$ cat src/rtl/ysyx_22040895_mdu.sv
// Iterative multiply/divide unit: shift-add mul/mulw, restoring divw/remw.
// One iteration per cycle; divide-by-zero and overflow finish immediately.
module ysyx_22040895_mdu (
  input  logic        clk,
  input  logic        rst,
  input  logic        valid_i_mdu,
  input  logic [3:0]  mduop_i_mdu,
  input  logic [63:0] src1_i_mdu,
  input  logic [63:0] src2_i_mdu,
  input  logic        flush_i_mdu,
  output logic        ready_o_mdu,
  output logic        busy_o_mdu,
  output logic        valid_o_mdu,
  output logic [63:0] result_o_mdu
);

  typedef enum logic [1:0] {
    IDLE,
    BUSY,
    DONE
  } state_t;

  localparam logic [3:0] OP_MUL  = 4'b0001;
  localparam logic [3:0] OP_MULW = 4'b0101;
  localparam logic [3:0] OP_DIVW = 4'b1001;
  localparam logic [3:0] OP_REMW = 4'b1101;

  state_t      state_q;
  logic [3:0]  op_q;
  logic [6:0]  cnt_q;
  logic [63:0] a_q;
  logic [63:0] b_q;
  logic [63:0] acc_q;
  logic [63:0] res_q;
  logic        neg_q_q;
  logic        neg_r_q;
  logic        spec_q;

  logic        legal;
  logic        accept;
  logic        is_div;
  logic [31:0] s1w;
  logic [31:0] s2w;
  logic [31:0] mag1;
  logic [31:0] mag2;
  logic        div0;
  logic        ovf;
  logic [63:0] spec_res;

  logic [63:0] mul_acc_nx;
  logic [32:0] diff;
  logic        ge;
  logic [31:0] rem_nx;
  logic [31:0] quo_nx;

  logic [31:0] quo_s;
  logic [31:0] rem_s;
  logic [63:0] final_res;

  assign legal = (mduop_i_mdu == OP_MUL)  ||
                 (mduop_i_mdu == OP_MULW) ||
                 (mduop_i_mdu == OP_DIVW) ||
                 (mduop_i_mdu == OP_REMW);

  assign accept = valid_i_mdu && (state_q == IDLE)
                  && legal && !flush_i_mdu;

  assign is_div = mduop_i_mdu[3];
  assign s1w    = src1_i_mdu[31:0];
  assign s2w    = src2_i_mdu[31:0];
  assign mag1   = s1w[31] ? -s1w : s1w;
  assign mag2   = s2w[31] ? -s2w : s2w;
  assign div0   = (s2w == 32'd0);
  assign ovf    = (s1w == 32'h8000_0000) && (s2w == 32'hFFFF_FFFF);

  always_comb begin
    spec_res = 64'd0;
    if (div0) begin
      spec_res = mduop_i_mdu[2] ? {{32{s1w[31]}}, s1w}
                                : 64'hFFFF_FFFF_FFFF_FFFF;
    end else if (ovf) begin
      spec_res = mduop_i_mdu[2] ? 64'd0
                                : 64'hFFFF_FFFF_8000_0000;
    end
  end

  // Restoring step: shift the next dividend bit into the partial remainder.
  assign mul_acc_nx = b_q[0] ? acc_q + a_q : acc_q;
  assign diff   = {acc_q[31:0], b_q[31]} - {1'b0, a_q[31:0]};
  assign ge     = ~diff[32];
  assign rem_nx = ge ? diff[31:0] : {acc_q[30:0], b_q[31]};
  assign quo_nx = {b_q[30:0], ge};

  assign quo_s = neg_q_q ? -b_q[31:0] : b_q[31:0];
  assign rem_s = neg_r_q ? -acc_q[31:0] : acc_q[31:0];

  always_comb begin
    final_res = acc_q;
    if (!spec_q) begin
      unique case (1'b1)
        op_q == OP_MULW: final_res = {{32{acc_q[31]}}, acc_q[31:0]};
        op_q == OP_DIVW: final_res = {{32{quo_s[31]}}, quo_s};
        op_q == OP_REMW: final_res = {{32{rem_s[31]}}, rem_s};
        default:         final_res = acc_q;
      endcase
    end
  end

  assign ready_o_mdu  = (state_q == IDLE);
  assign busy_o_mdu   = (state_q != IDLE);
  assign valid_o_mdu  = (state_q == DONE) && !flush_i_mdu;
  assign result_o_mdu = valid_o_mdu ? final_res : res_q;

  always_ff @(posedge clk or posedge rst) begin
    if (rst) begin
      state_q <= IDLE;
      op_q    <= 4'd0;
      cnt_q   <= 7'd0;
      a_q     <= 64'd0;
      b_q     <= 64'd0;
      acc_q   <= 64'd0;
      res_q   <= 64'd0;
      neg_q_q <= 1'b0;
      neg_r_q <= 1'b0;
      spec_q  <= 1'b0;
    end else begin
      unique case (state_q)
        IDLE: begin
          if (accept) begin
            op_q <= mduop_i_mdu;
            if (is_div && (div0 || ovf)) begin
              spec_q  <= 1'b1;
              acc_q   <= spec_res;
              cnt_q   <= 7'd0;
              state_q <= DONE;
            end else begin
              spec_q  <= 1'b0;
              acc_q   <= 64'd0;
              state_q <= BUSY;
              cnt_q   <= (mduop_i_mdu == OP_MUL) ? 7'd64 : 7'd32;
              neg_q_q <= s1w[31] ^ s2w[31];
              neg_r_q <= s1w[31];
              if (is_div) begin
                a_q <= {32'd0, mag2};
                b_q <= {32'd0, mag1};
              end else if (mduop_i_mdu == OP_MUL) begin
                a_q <= src1_i_mdu;
                b_q <= src2_i_mdu;
              end else begin
                a_q <= {32'd0, s1w};
                b_q <= {32'd0, s2w};
              end
            end
          end
        end
        BUSY: begin
          if (flush_i_mdu) begin
            state_q <= IDLE;
            cnt_q   <= 7'd0;
          end else begin
            cnt_q <= cnt_q - 7'd1;
            if (cnt_q == 7'd1) state_q <= DONE;
            if (op_q[3]) begin
              acc_q <= {32'd0, rem_nx};
              b_q   <= {32'd0, quo_nx};
            end else begin
              acc_q <= mul_acc_nx;
              a_q   <= {a_q[62:0], 1'b0};
              b_q   <= {1'b0, b_q[63:1]};
            end
          end
        end
        DONE: begin
          state_q <= IDLE;
          cnt_q   <= 7'd0;
          if (!flush_i_mdu) res_q <= final_res;
        end
        default: begin
          state_q <= IDLE;
          cnt_q   <= 7'd0;
        end
      endcase
    end
  end

endmodule

$ cat config.mk
export PLATFORM = ihp-sg13g2
export DESIGN_NAME = ysyx_22040895_mdu
export DESIGN_NICKNAME = d
export VERILOG_FILES = /design/src/rtl/ysyx_22040895_mdu.sv
export SDC_FILE = /design/constraint.sdc
export NUM_CORES = 1
export LEC_CHECK = 0
export BUFFER_PORTS_ARGS = -buffer_cell sg13g2_buf_2
export CAP_MARGIN = 20
export CORE_ASPECT_RATIO = 0.8
export CORE_MARGIN = 18
export CORE_UTILIZATION = 45
export DETAILED_ROUTE_END_ITERATION = 7
export GPL_TIMING_DRIVEN = 0
export PLACE_DENSITY = 0.71
export SYNTH_ARGS = -nofsm -noshare
export SYNTH_HDL_FRONTEND = slang
export SYNTH_SLANG_ARGS = --single-unit
$ cat constraint.sdc
create_clock -name clk -period 6.8 [get_ports clk]
set_clock_uncertainty 0.15 [all_clocks]
set_input_delay 0 -clock clk [delete_from_list [all_inputs] [get_ports clk]]
set_output_delay 0 -clock clk [all_outputs]
set_load 0.02 [all_outputs]
==> run summary, run 1 <==
Peak supply drop -> 4.10 mV
Vias -> 27000
Tmin final -> 4.27 ns
Number of tapcells -> 0
Max Slew Vio Count -> 0
Design area -> 0.0492 mm2
GP Congestion -> 0.591
Nets -> 3945
Die height -> 308 um
DRT Pass-1 Iters -> 5
Root buffer cell -> buf_16
PortBufs -> 152
Sw frac -> 0.405
PwrDens -> 197 mW/mm2
Cell variety after synth -> 36
Share of layout cells above drive strength 1 -> 0.0894
WP data arrival -> 4.12 ns
DRC viols -> 0
Via density -> 7.07
Routed Metal2 length -> 56900 um
Synth Register Bits -> 272
Leakage -> 2920 nW
Status -> completed
Setup violators final -> 0
Max Cap Viol -> 0
Post-CTS Setup Inserts -> 0
Placed Area -> 0.0450 mm2
Classification of the worst setup path -> reg2out
Initial Utilization -> 0.457
Warnings, synthesis -> 1
Tot GR Track Use -> 0.148
Ports -> 203
Final Cycle Share -> 0.628
Max-fanout violation count -> 0
Setup crit start kind -> flip-flop
Clock slew at reported path FFs -> 0.03 ns
RSZ-0062 raised after global routing -> false
WP data required -> 6.65 ns
Synth Net Count -> 3356
Fill count -> 5222
Hold slack final -> 0.0511 ns
Initial antenna violation count -> 0
Site Rows -> 71
H-Tree Depth -> 3
Antenna viol nets, final -> 0
Switch Pwr -> 0.00392 W
Largest net degree at the start of global routing -> 9
Synthesized instance count -> 3220
Peak Freq -> 0.234 GHz
Wirelength per Cell -> 35.8 um
Tightest Pin Transition -> 0.614 ns
Metal3 wire len -> 61300 um
Worst setup EP type -> output pin
Length of routed Metal4 wiring -> 15500 um
Vias in the first global route -> 25100
Clock tree buffer depth -> 3
Die W -> 376 um
Sequential element share of the synthesized area -> 0.320
Sequential share of power -> 0.300
Clock Sinks -> 272
Synthesized area -> 0.0417 mm2
First-pass GRT wire length -> 195000 um
Clk Latency, worst-skew pair -> 0.29 ns
Pint -> 0.00575 W
Slew HR -> 0.755
Gr ovfl total -> 0
Core Area -> 0.0912 mm2
Post-Route WL -> 136000 um
Cts repair resizes -> 0
Worst-path maximum fanout -> 8
N_diodes -> 0
Clock share of power -> 0.164
Syn_area_per_cell -> 12.9 um2
Hold Crit Class -> in2reg
Hold Vio Cnt, Final -> 0
DR iter-0 viols -> 2998
Die area -> 0.116 mm2
Post-DP HPWL -> 109000 um
CTS tree -> done
Area Growth Syn to Fin -> 18.1%
Combinational fraction of design power -> 0.536
CTS buffer count -> 43
-- power by group through the flow --
stage	logic [W]	clock network (W)	registers (W)
CTS	0.00500	0.00158	0.00290
floorplan	0.00342	0	0.00293
detailed placement	0.00491	0	0.00292
finish	0.00518	0.00159	0.00290
global route	0.00553	0.00164	0.00293
global placement	0.00461	0	0.00296
-- per-layer routing --
metal | global-route usage | part of all wire | vias up
Metal5 | 0.00632 | 0.020 | -
Metal2 | 0.334 | 0.42 | 12500
Metal4 | 0.0179 | 0.11 | 181
Metal1 | - | - | 12400
Metal3 | 0.245 | 0.45 | 1959
-- kinds of logic (layout without fill, tap and decap cells) --
logic type	after synthesis	in the layout	synth area share
AND/OR/NAND/NOR	1058	1058	0.218
AO/OA/AOI/OAI	979	979	0.240
buffers and inverters	627	1220	0.119
flip-flops	272	272	0.320
XOR/XNOR	241	241	0.0840
multiplexers	43	43	0.0187
-- what timing repair did --
action | in CTS | in global routing
hold endpoints to repair | 119 | 0
setup endpoints to repair | 0 | 0
hold buffers | 119 | 0
-- cells in the mapped netlist (all sizes together) --
library cell  instances  area share
a21o                 66       0.020
a21oi               196       0.043
a221oi              104       0.036
a22oi               177       0.046
and2                 34      0.0074
and3                 14      0.0043
and4                  6      0.0021
buf                 469       0.098
dfrbpq              272        0.32
inv                 158       0.021
mux2                 43       0.019
nand2               342       0.060
nand2b               59       0.013
nand3                60       0.013
nand3b               18      0.0055
nand4                21      0.0055
nor2                227       0.040
nor2b                75       0.016
nor3                 74       0.016
nor4                 65       0.019
o21ai               436       0.095
or2                  42      0.0091
or3                  15      0.0046
or4                   6      0.0021
xnor2               162       0.056
xor2                 79       0.028
-- critical path, cell delays in order (launching register included) --
cell and delay [ns]:
dfrbpq_1 0.16, buf_2 0.10, buf_1 0.26, or4_1 0.26
buf_1 0.10, nor4_1 0.24, nand3b_1 0.13, buf_1 0.12
nor3_1 0.19, and2_1 0.13, buf_2 0.10, nand3_1 0.24
o21ai_1 0.25, nand2_1 0.12, o21ai_1 0.15, xnor2_1 0.16
a221oi_1 0.32, buf_8 0.19, buf_16 0.09, buf_1 0.19
a22oi_1 0.18, buf_2 0.14
-- layout make-up --
| cell class | instances | area, um2 | area share |
|---|---|---|---|
| Multi-Input combinational cell | 2321 | 23400 | 0.475 |
| Buffer | 469 | 4090 | 0.0832 |
| Sequential cell | 272 | 13300 | 0.271 |
| Timing Repair Buffer | 544 | 5300 | 0.108 |
| Inverter | 158 | 867 | 0.0176 |
| Clock buffer | 49 | 2220 | 0.0452 |
-- per-stage QoR --
stage / worst slack (ns) / cells / setup TNS [ns] / util / power (W)
6_report: 2.53 / 3813 / 0 / 0.539 / 0.00967
4_1_cts: 2.68 / 3813 / 0 / 0.539 / 0.00948
5_1_grt: 2.29 / 3813 / 0 / 0.539 / 0.0101
3_5_place_dp: 2.87 / 3645 / 0 / 0.494 / 0.00783
2_1_floorplan: 1.85 / 3220 / 0 / - / 0.00635
3_3_place_gp: -0.404 / 3372 / -64.04 / 0.472 / 0.00757
-- state kept, by name, indices dropped and copies added (netlist names) --
| name | cells |
|---|---|
| a_q | 64 |
| acc_q | 64 |
| b_q | 64 |
| res_q | 64 |
| cnt_q | 7 |
| op_q | 4 |
| state_q | 2 |
| neg_q_q | 1 |
| neg_r_q | 1 |
| spec_q | 1 |
-- layout by cell type, fill, tap and decap left out, drive strengths merged, types with 14 or more instances in the layout --
cell / netlist / final
mux2: 43 / 43
nand2b: 59 / 59
a21o: 66 / 66
nor2b: 75 / 75
a22oi: 177 / 177
nand3b: 18 / 18
xor2: 79 / 79
and3: 14 / 14
nor2: 227 / 227
a21oi: 196 / 196
nand3: 60 / 60
nor3: 74 / 74
and2: 34 / 34
nor4: 65 / 65
nand4: 21 / 21
a221oi: 104 / 104
or3: 15 / 15
or2: 42 / 42
xnor2: 162 / 162
inv: 158 / 158
buf: 469 / 943
dlygate4sd3: 0 / 119
nand2: 342 / 342
o21ai: 436 / 436
dfrbpq: 272 / 272
-- worst paths after layout --
check | startpoint | endpoint | slack (ns) | cells after the start
worst max register to register | a_q[4]$_DFFE_PP0P_ | acc_q[5]$_DFFE_PP0P_ | 2.68 | 22
worst min register to register | op_q[1]$_DFFE_PP0P_ | op_q[1]$_DFFE_PP0P_ | 0.12 | 1
worst min-delay path | valid_i_mdu | op_q[2]$_DFFE_PP0P_ | 0.05 | 5
max in group asynchronous | rst | b_q[27]$_DFFE_PP0P_ | 5.23 | 8
worst max-delay path | b_q[0]$_DFFE_PP0P_ | result_o_mdu[31] | 2.53 | 21
min in group asynchronous | rst | acc_q[19]$_DFFE_PP0P_ | 0.30 | 4
Note: power is estimated with default switching activity, not from simulation.
==> run 2: changes to the inputs <==
- PLACE_DENSITY: 0.71 -> 0.74
- clock period: 6.8 -> 3.88 ns (I/O delays scaled with it)
==> run summary, run 2 (synthesized netlist as in run 1, its figures left out) <==
Number of tapcells -> 0
Setup crit start kind -> flip-flop
Final Cycle Share -> 0.966
Cell chain of the critical path -> buf_2, buf_1, nand2b_1, o21ai_1, nor2_1, a221oi_1, buf_4, nand3_1, and4_1, o21ai_1, buf_2, a221oi_1, buf_2, o21ai_1, buf_4, a21o_1, and4_1, buf_4, buf_2, buf_4, buf_1, nor4_1, xnor2_1, o21ai_1
Commonest non-fill, non-tap cell in the layout -> buf_1
Antenna viol nets, final -> 0
Largest net degree at the start of global routing -> 9
Reg-to-reg slack, setup -> 0.13 ns
Reg2reg end -> acc_q[3]$_DFFE_PP0P_
Worst r2r src -> a_q[5]$_DFFE_PP0P_
Critical path startpoint -> a_q[5]$_DFFE_PP0P_
Tot GR Track Use -> 0.145
Setup violators final -> 0
Hold Vio Cnt, Final -> 0
Classification of the worst setup path -> reg2reg
Wirelength per Cell -> 34.7 um
Ports -> 203
Worst setup path end -> acc_q[3]$_DFFE_PP0P_
GP Congestion -> 0.582
Worst setup EP type -> flip-flop
CTS tree -> done
Initial antenna violation count -> 0
Gr ovfl total -> 0
DR iter-0 viols -> 2636
Root buffer cell -> buf_16
Slew HR -> 0.792
Die area -> 0.116 mm2
Placed Area -> 0.0450 mm2
Clock tree buffer depth -> 3
Area Growth Syn to Fin -> 18.8%
Crit path max-delay family -> buffers and inverters
Leakage -> 2900 nW
Peak supply drop -> 10.6 mV
PwrDens -> 346 mW/mm2
DRC viols -> 0
Via density -> 6.98
Slowest stage delay, CP -> 0.26 ns
Clock Sinks -> 272
Share of layout cells above drive strength 1 -> 0.0954
Core Area -> 0.0912 mm2
Die W -> 376 um
Most frequent cells in the layout -> buf_1 (618), o21ai_1 (436), nand2_1 (342)
Fill count -> 5264
Max Cap Viol -> 0
Final design utilization -> 0.543
Die height -> 308 um
Status -> completed
Post-DP HPWL -> 105000 um
Slowest cell on crit path -> a221oi_1
Worst reg2reg path depth -> 24
N_diodes -> 0
Site Rows -> 71
Initial Utilization -> 0.457
Vias -> 26800
WP data required -> 3.88 ns
PortBufs -> 152
Hold Crit Class -> in2reg
Setup TNS -> 0 ns
Tmin final -> 3.75 ns
Peak Freq -> 0.267 GHz
Post-Route WL -> 133000 um
CTS buffer count -> 43
DRT Pass-1 Iters -> 5
Vias in the first global route -> 25500
Clk Latency, worst-skew pair -> 0.29 ns
Design area -> 0.0495 mm2
Max-fanout violation count -> 0
Worst-path maximum fanout -> 8
Tightest Pin Transition -> 0.522 ns
Clock slew at reported path FFs -> 0.02 ns
Nets -> 3968
First-pass GRT wire length -> 193000 um
Worst path bufs/invs -> 10
WP data arrival -> 3.75 ns
H-Tree Depth -> 3
Worst path depth -> 24
Max Slew Vio Count -> 0
run 2: cell types whose count changed in the layout (fill, tap and decap cells not counted):
cell / change
buf_2: +18
dlygate4sd3_1: +5
nor4_1: -5
nor4_2: +5
inv_1: -1
inv_2: +1
nor3_1: -1
nor3_2: +1
run 2: how the worst min path moves through the flow:
stage / startpoint / to / slack [ns] / cells past startpoint
after floorplan: src2_i_mdu[63] / b_q[63]$_DFFE_PP0P_ / -0.04 / 2
after global placement: src2_i_mdu[63] / b_q[63]$_DFFE_PP0P_ / 0.02 / 3
after detailed placement: src2_i_mdu[63] / b_q[63]$_DFFE_PP0P_ / 0.02 / 3
after CTS: src1_i_mdu[22] / a_q[22]$_DFFE_PP0P_ / 0.002 / 5
after global routing: src1_i_mdu[18] / a_q[18]$_DFFE_PP0P_ / 0.02 / 5
final: src1_i_mdu[0] / b_q[1]$_DFFE_PP0P_ / 0.04 / 6
run 2: area by class of cell:
cell class | instances | area (um2) | share of cell area
Multi-Input combinational cell | 2321 | 23400 | 0.473
Sequential cell | 272 | 13300 | 0.269
Buffer | 469 | 4090 | 0.0827
Timing Repair Buffer | 567 | 5550 | 0.112
Inverter | 158 | 869 | 0.0176
Clock buffer | 49 | 2220 | 0.0449
run 2: through the flow:
step / hold WS, ns / std cells / setup WS (ns) / power (W)
after global routing: 0.0222 / 3836 / -0.0210 / 0.0179
after global placement: 0.0200 / 3372 / -0.149 / 0.0132
final: 0.0419 / 3836 / 0.131 / 0.0171
after floorplan: -0.0449 / 3220 / 1.11 / 0.0111
after detailed placement: 0.0220 / 3645 / -0.177 / 0.0137
after CTS: 0.00224 / 3821 / 0.00844 / 0.0166
run 2: worst reg2reg max path, stage delays in order, from the launching register on:
cell      delay, ns
dfrbpq_1       0.18
buf_2          0.09
buf_1          0.20
nand2b_1       0.10
o21ai_1        0.17
nor2_1         0.09
a221oi_1       0.26
buf_4          0.19
nand3_1        0.13
and4_1         0.13
o21ai_1        0.09
buf_2          0.13
a221oi_1       0.08
buf_2          0.11
o21ai_1        0.11
buf_4          0.13
a21o_1         0.13
and4_1         0.17
buf_4          0.10
buf_2          0.16
buf_4          0.16
buf_1          0.23
nor4_1         0.12
xnor2_1        0.11
o21ai_1        0.10
run 2: power by group:
group / switching [W] / internal, W / total [W]
combinational: 0.00585 / 0.00338 / 0.00924
clock: 0.000953 / 0.00184 / 0.00279
sequential: 0.000156 / 0.00493 / 0.00509
total: 0.00696 / 0.0102 / 0.0171
run 2: what timing repair did:
item / 4_1_cts / 5_1_grt
endpoints found under the hold margin: 130 / 0
setup buffers: 3 / 15
pin swaps: 4 / 9
hold buffers: 124 / 0
resized for setup: 1 / 19
endpoints found under the setup margin: 18 / 86
run 2: routing by layer:
layer	wire length (um)	track usage	vias up
Metal1	-	-	12400
Metal2	54600	0.318	12300
Metal3	59800	0.239	1829
Metal4	15700	0.0268	200
Metal5	2920	0.00647	-
==> run 3: changes to the inputs <==
- GPL_TIMING_DRIVEN: 0 -> default
==> run summary, run 3 (synthesized netlist as in run 1, its figures left out) <==
Worst setup EP type -> flip-flop
Root buffer cell -> buf_16
WP data arrival -> 3.62 ns
Wirelength per Cell -> 32.9 um
N_diodes -> 0
Cell chain of the critical path -> nor2b_2, nor4_1, nor4_1, a221oi_1, nand3_1, and4_1, o21ai_1, a221oi_1, o21ai_1, a21o_1, a22oi_1, buf_2, buf_2, nor4_1, xnor2_1, a221oi_1
PwrDens -> 340 mW/mm2
First-pass GRT wire length -> 171000 um
H-Tree Depth -> 3
PortBufs -> 202
Clock slew at reported path FFs -> 0.03 ns
Reg2reg end -> acc_q[1]$_DFFE_PP0P_
Number of tapcells -> 0
Clock share of power -> 0.174
Worst path depth -> 16
Post-Route WL -> 115000 um
Die W -> 376 um
Sw frac -> 0.397
Initial antenna violation count -> 0
Max Slew Vio Count -> 0
Tot GR Track Use -> 0.125
Tmin final -> 3.65 ns
Worst reg2reg path depth -> 16
Die height -> 308 um
Setup TNS -> 0 ns
Vias in the first global route -> 23400
DR iter-0 viols -> 2250
Worst setup path end -> acc_q[1]$_DFFE_PP0P_
Combinational fraction of design power -> 0.463
Sequential share of power -> 0.364
Via density -> 7.06
Leakage -> 3070 nW
Hold Crit Class -> in2reg
Max Cap Viol -> 0
Switch Pwr -> 0.00631 W
Worst path bufs/invs -> 2
Peak Freq -> 0.274 GHz
Reg-to-reg slack, setup -> 0.23 ns
Status -> completed
Clock Sinks -> 272
Slew HR -> 0.765
Die area -> 0.116 mm2
RSZ-0062 raised after global routing -> false
Largest net degree at the start of global routing -> 9
Initial Utilization -> 0.457
Share of layout cells above drive strength 1 -> 0.0801
Nets -> 3639
Critical path startpoint -> a_q[6]$_DFFE_PP0P_
CTS tree -> done
Slowest stage delay, CP -> 0.39 ns
Vias -> 24800
Antenna viol nets, final -> 0
Core Area -> 0.0912 mm2
DRC viols -> 0
Setup violators final -> 0
GP Congestion -> 0.575
Slowest cell on crit path -> a221oi_1
Tightest Pin Transition -> 0.590 ns
Most frequent cells in the layout -> o21ai_1 (436), buf_1 (344), nand2_1 (342)
Setup WS pre-CTS -> 0.362 ns
Post-DP HPWL -> 89400 um
Hold path cells -> 5
Hold Vio Cnt, Final -> 0
Crit path max-delay family -> compound AO/OA/AOI/OAI gates
Gr ovfl total -> 0
Clock tree buffer depth -> 3
WP data required -> 3.85 ns
Commonest non-fill, non-tap cell in the layout -> o21ai_1
Clk Latency, worst-skew pair -> 0.28 ns
Pint -> 0.00959 W
Setup WS post-layout -> 0.235 ns
Max-fanout violation count -> 0
Classification of the worst setup path -> reg2reg
Worst-path maximum fanout -> 8
Worst r2r src -> a_q[6]$_DFFE_PP0P_
Ports -> 203
Peak supply drop -> 8.91 mV
Final Cycle Share -> 0.940
CTS buffer count -> 43
Area Growth Syn to Fin -> 12.1%
Site Rows -> 71
Setup crit start kind -> flip-flop
DRT Pass-1 Iters -> 6
[run 3: changes by cell type in the layout (fill, tap and decap cells not counted)]
cell	previous run	this run
buf_1	618	344
buf_16	52	49
buf_2	244	211
buf_4	36	2
buf_8	11	1
dlygate4sd3_1	124	149
nor4_1	51	56
nor4_2	14	9
[run 3: timing repair]
item / in CTS / in global routing
setup endpoints to repair: 0 / 46
hold endpoints to repair: 151 / 0
hold buffers: 149 / 0
setup buffers: 0 / 8
gates resized for setup: 0 / 1
[run 3: worst min-delay path by stage]
stage	start	endpoint	slack (ns)
CTS	mduop_i_mdu[0]	cnt_q[6]$_DFFE_PP0P_	0.007
global placement	src2_i_mdu[63]	b_q[63]$_DFFE_PP0P_	0.03
finish	mduop_i_mdu[0]	cnt_q[6]$_DFFE_PP0P_	0.05
detailed placement	src2_i_mdu[63]	b_q[63]$_DFFE_PP0P_	0.04
floorplan	src2_i_mdu[63]	b_q[63]$_DFFE_PP0P_	-0.04
global route	mduop_i_mdu[0]	cnt_q[6]$_DFFE_PP0P_	0.03
[run 3: worst min-delay path, delay by kind of cell]
| family | cells | cell delay [ns] |
|---|---|---|
| buf+inv | 1 | 0.06 |
| simple gates | 2 | 0.22 |
| compound gates | 2 | 0.15 |
[run 3: area by class of cell]
cell class | instances | area (um2)
Multi-Input combinational cell | 2321 | 23400
Inverter | 158 | 869
Fill cell | 5254 | 44500
Sequential cell | 272 | 13300
Clock buffer | 49 | 2220
Timing Repair Buffer | 707 | 6900
[run 3: power by group through the flow]
stage               Clock, W  Sequential (W)  Combinational (W)
floorplan                  0         0.00510            0.00599
global placement           0         0.00575            0.00678
detailed placement         0         0.00576            0.00689
CTS                  0.00277         0.00574            0.00708
global route         0.00287         0.00586            0.00796
finish               0.00276         0.00578            0.00735
[run 3: per-stage QoR]
step	std cells	power (W)	util	cell area [um2]	hold WS, ns
final	3507	0.0159	0.512	46700	0.0526
after global routing	3507	0.0167	0.512	46700	0.0260
after CTS	3499	0.0156	0.511	46600	0.00691
after detailed placement	3301	0.0127	0.460	42000	0.0397
after global placement	3301	0.0125	0.460	42000	0.0260
after floorplan	3220	0.0111	-	41700	-0.0449
[run 3: metal layers]
metal	global-route usage	vias to the layer above	routed length (um)
Metal2	0.290	11500	50900
Metal3	0.208	1436	52300
Metal1	-	11700	-
Metal5	0.000933	-	1230
Metal4	0.0129	119	10700
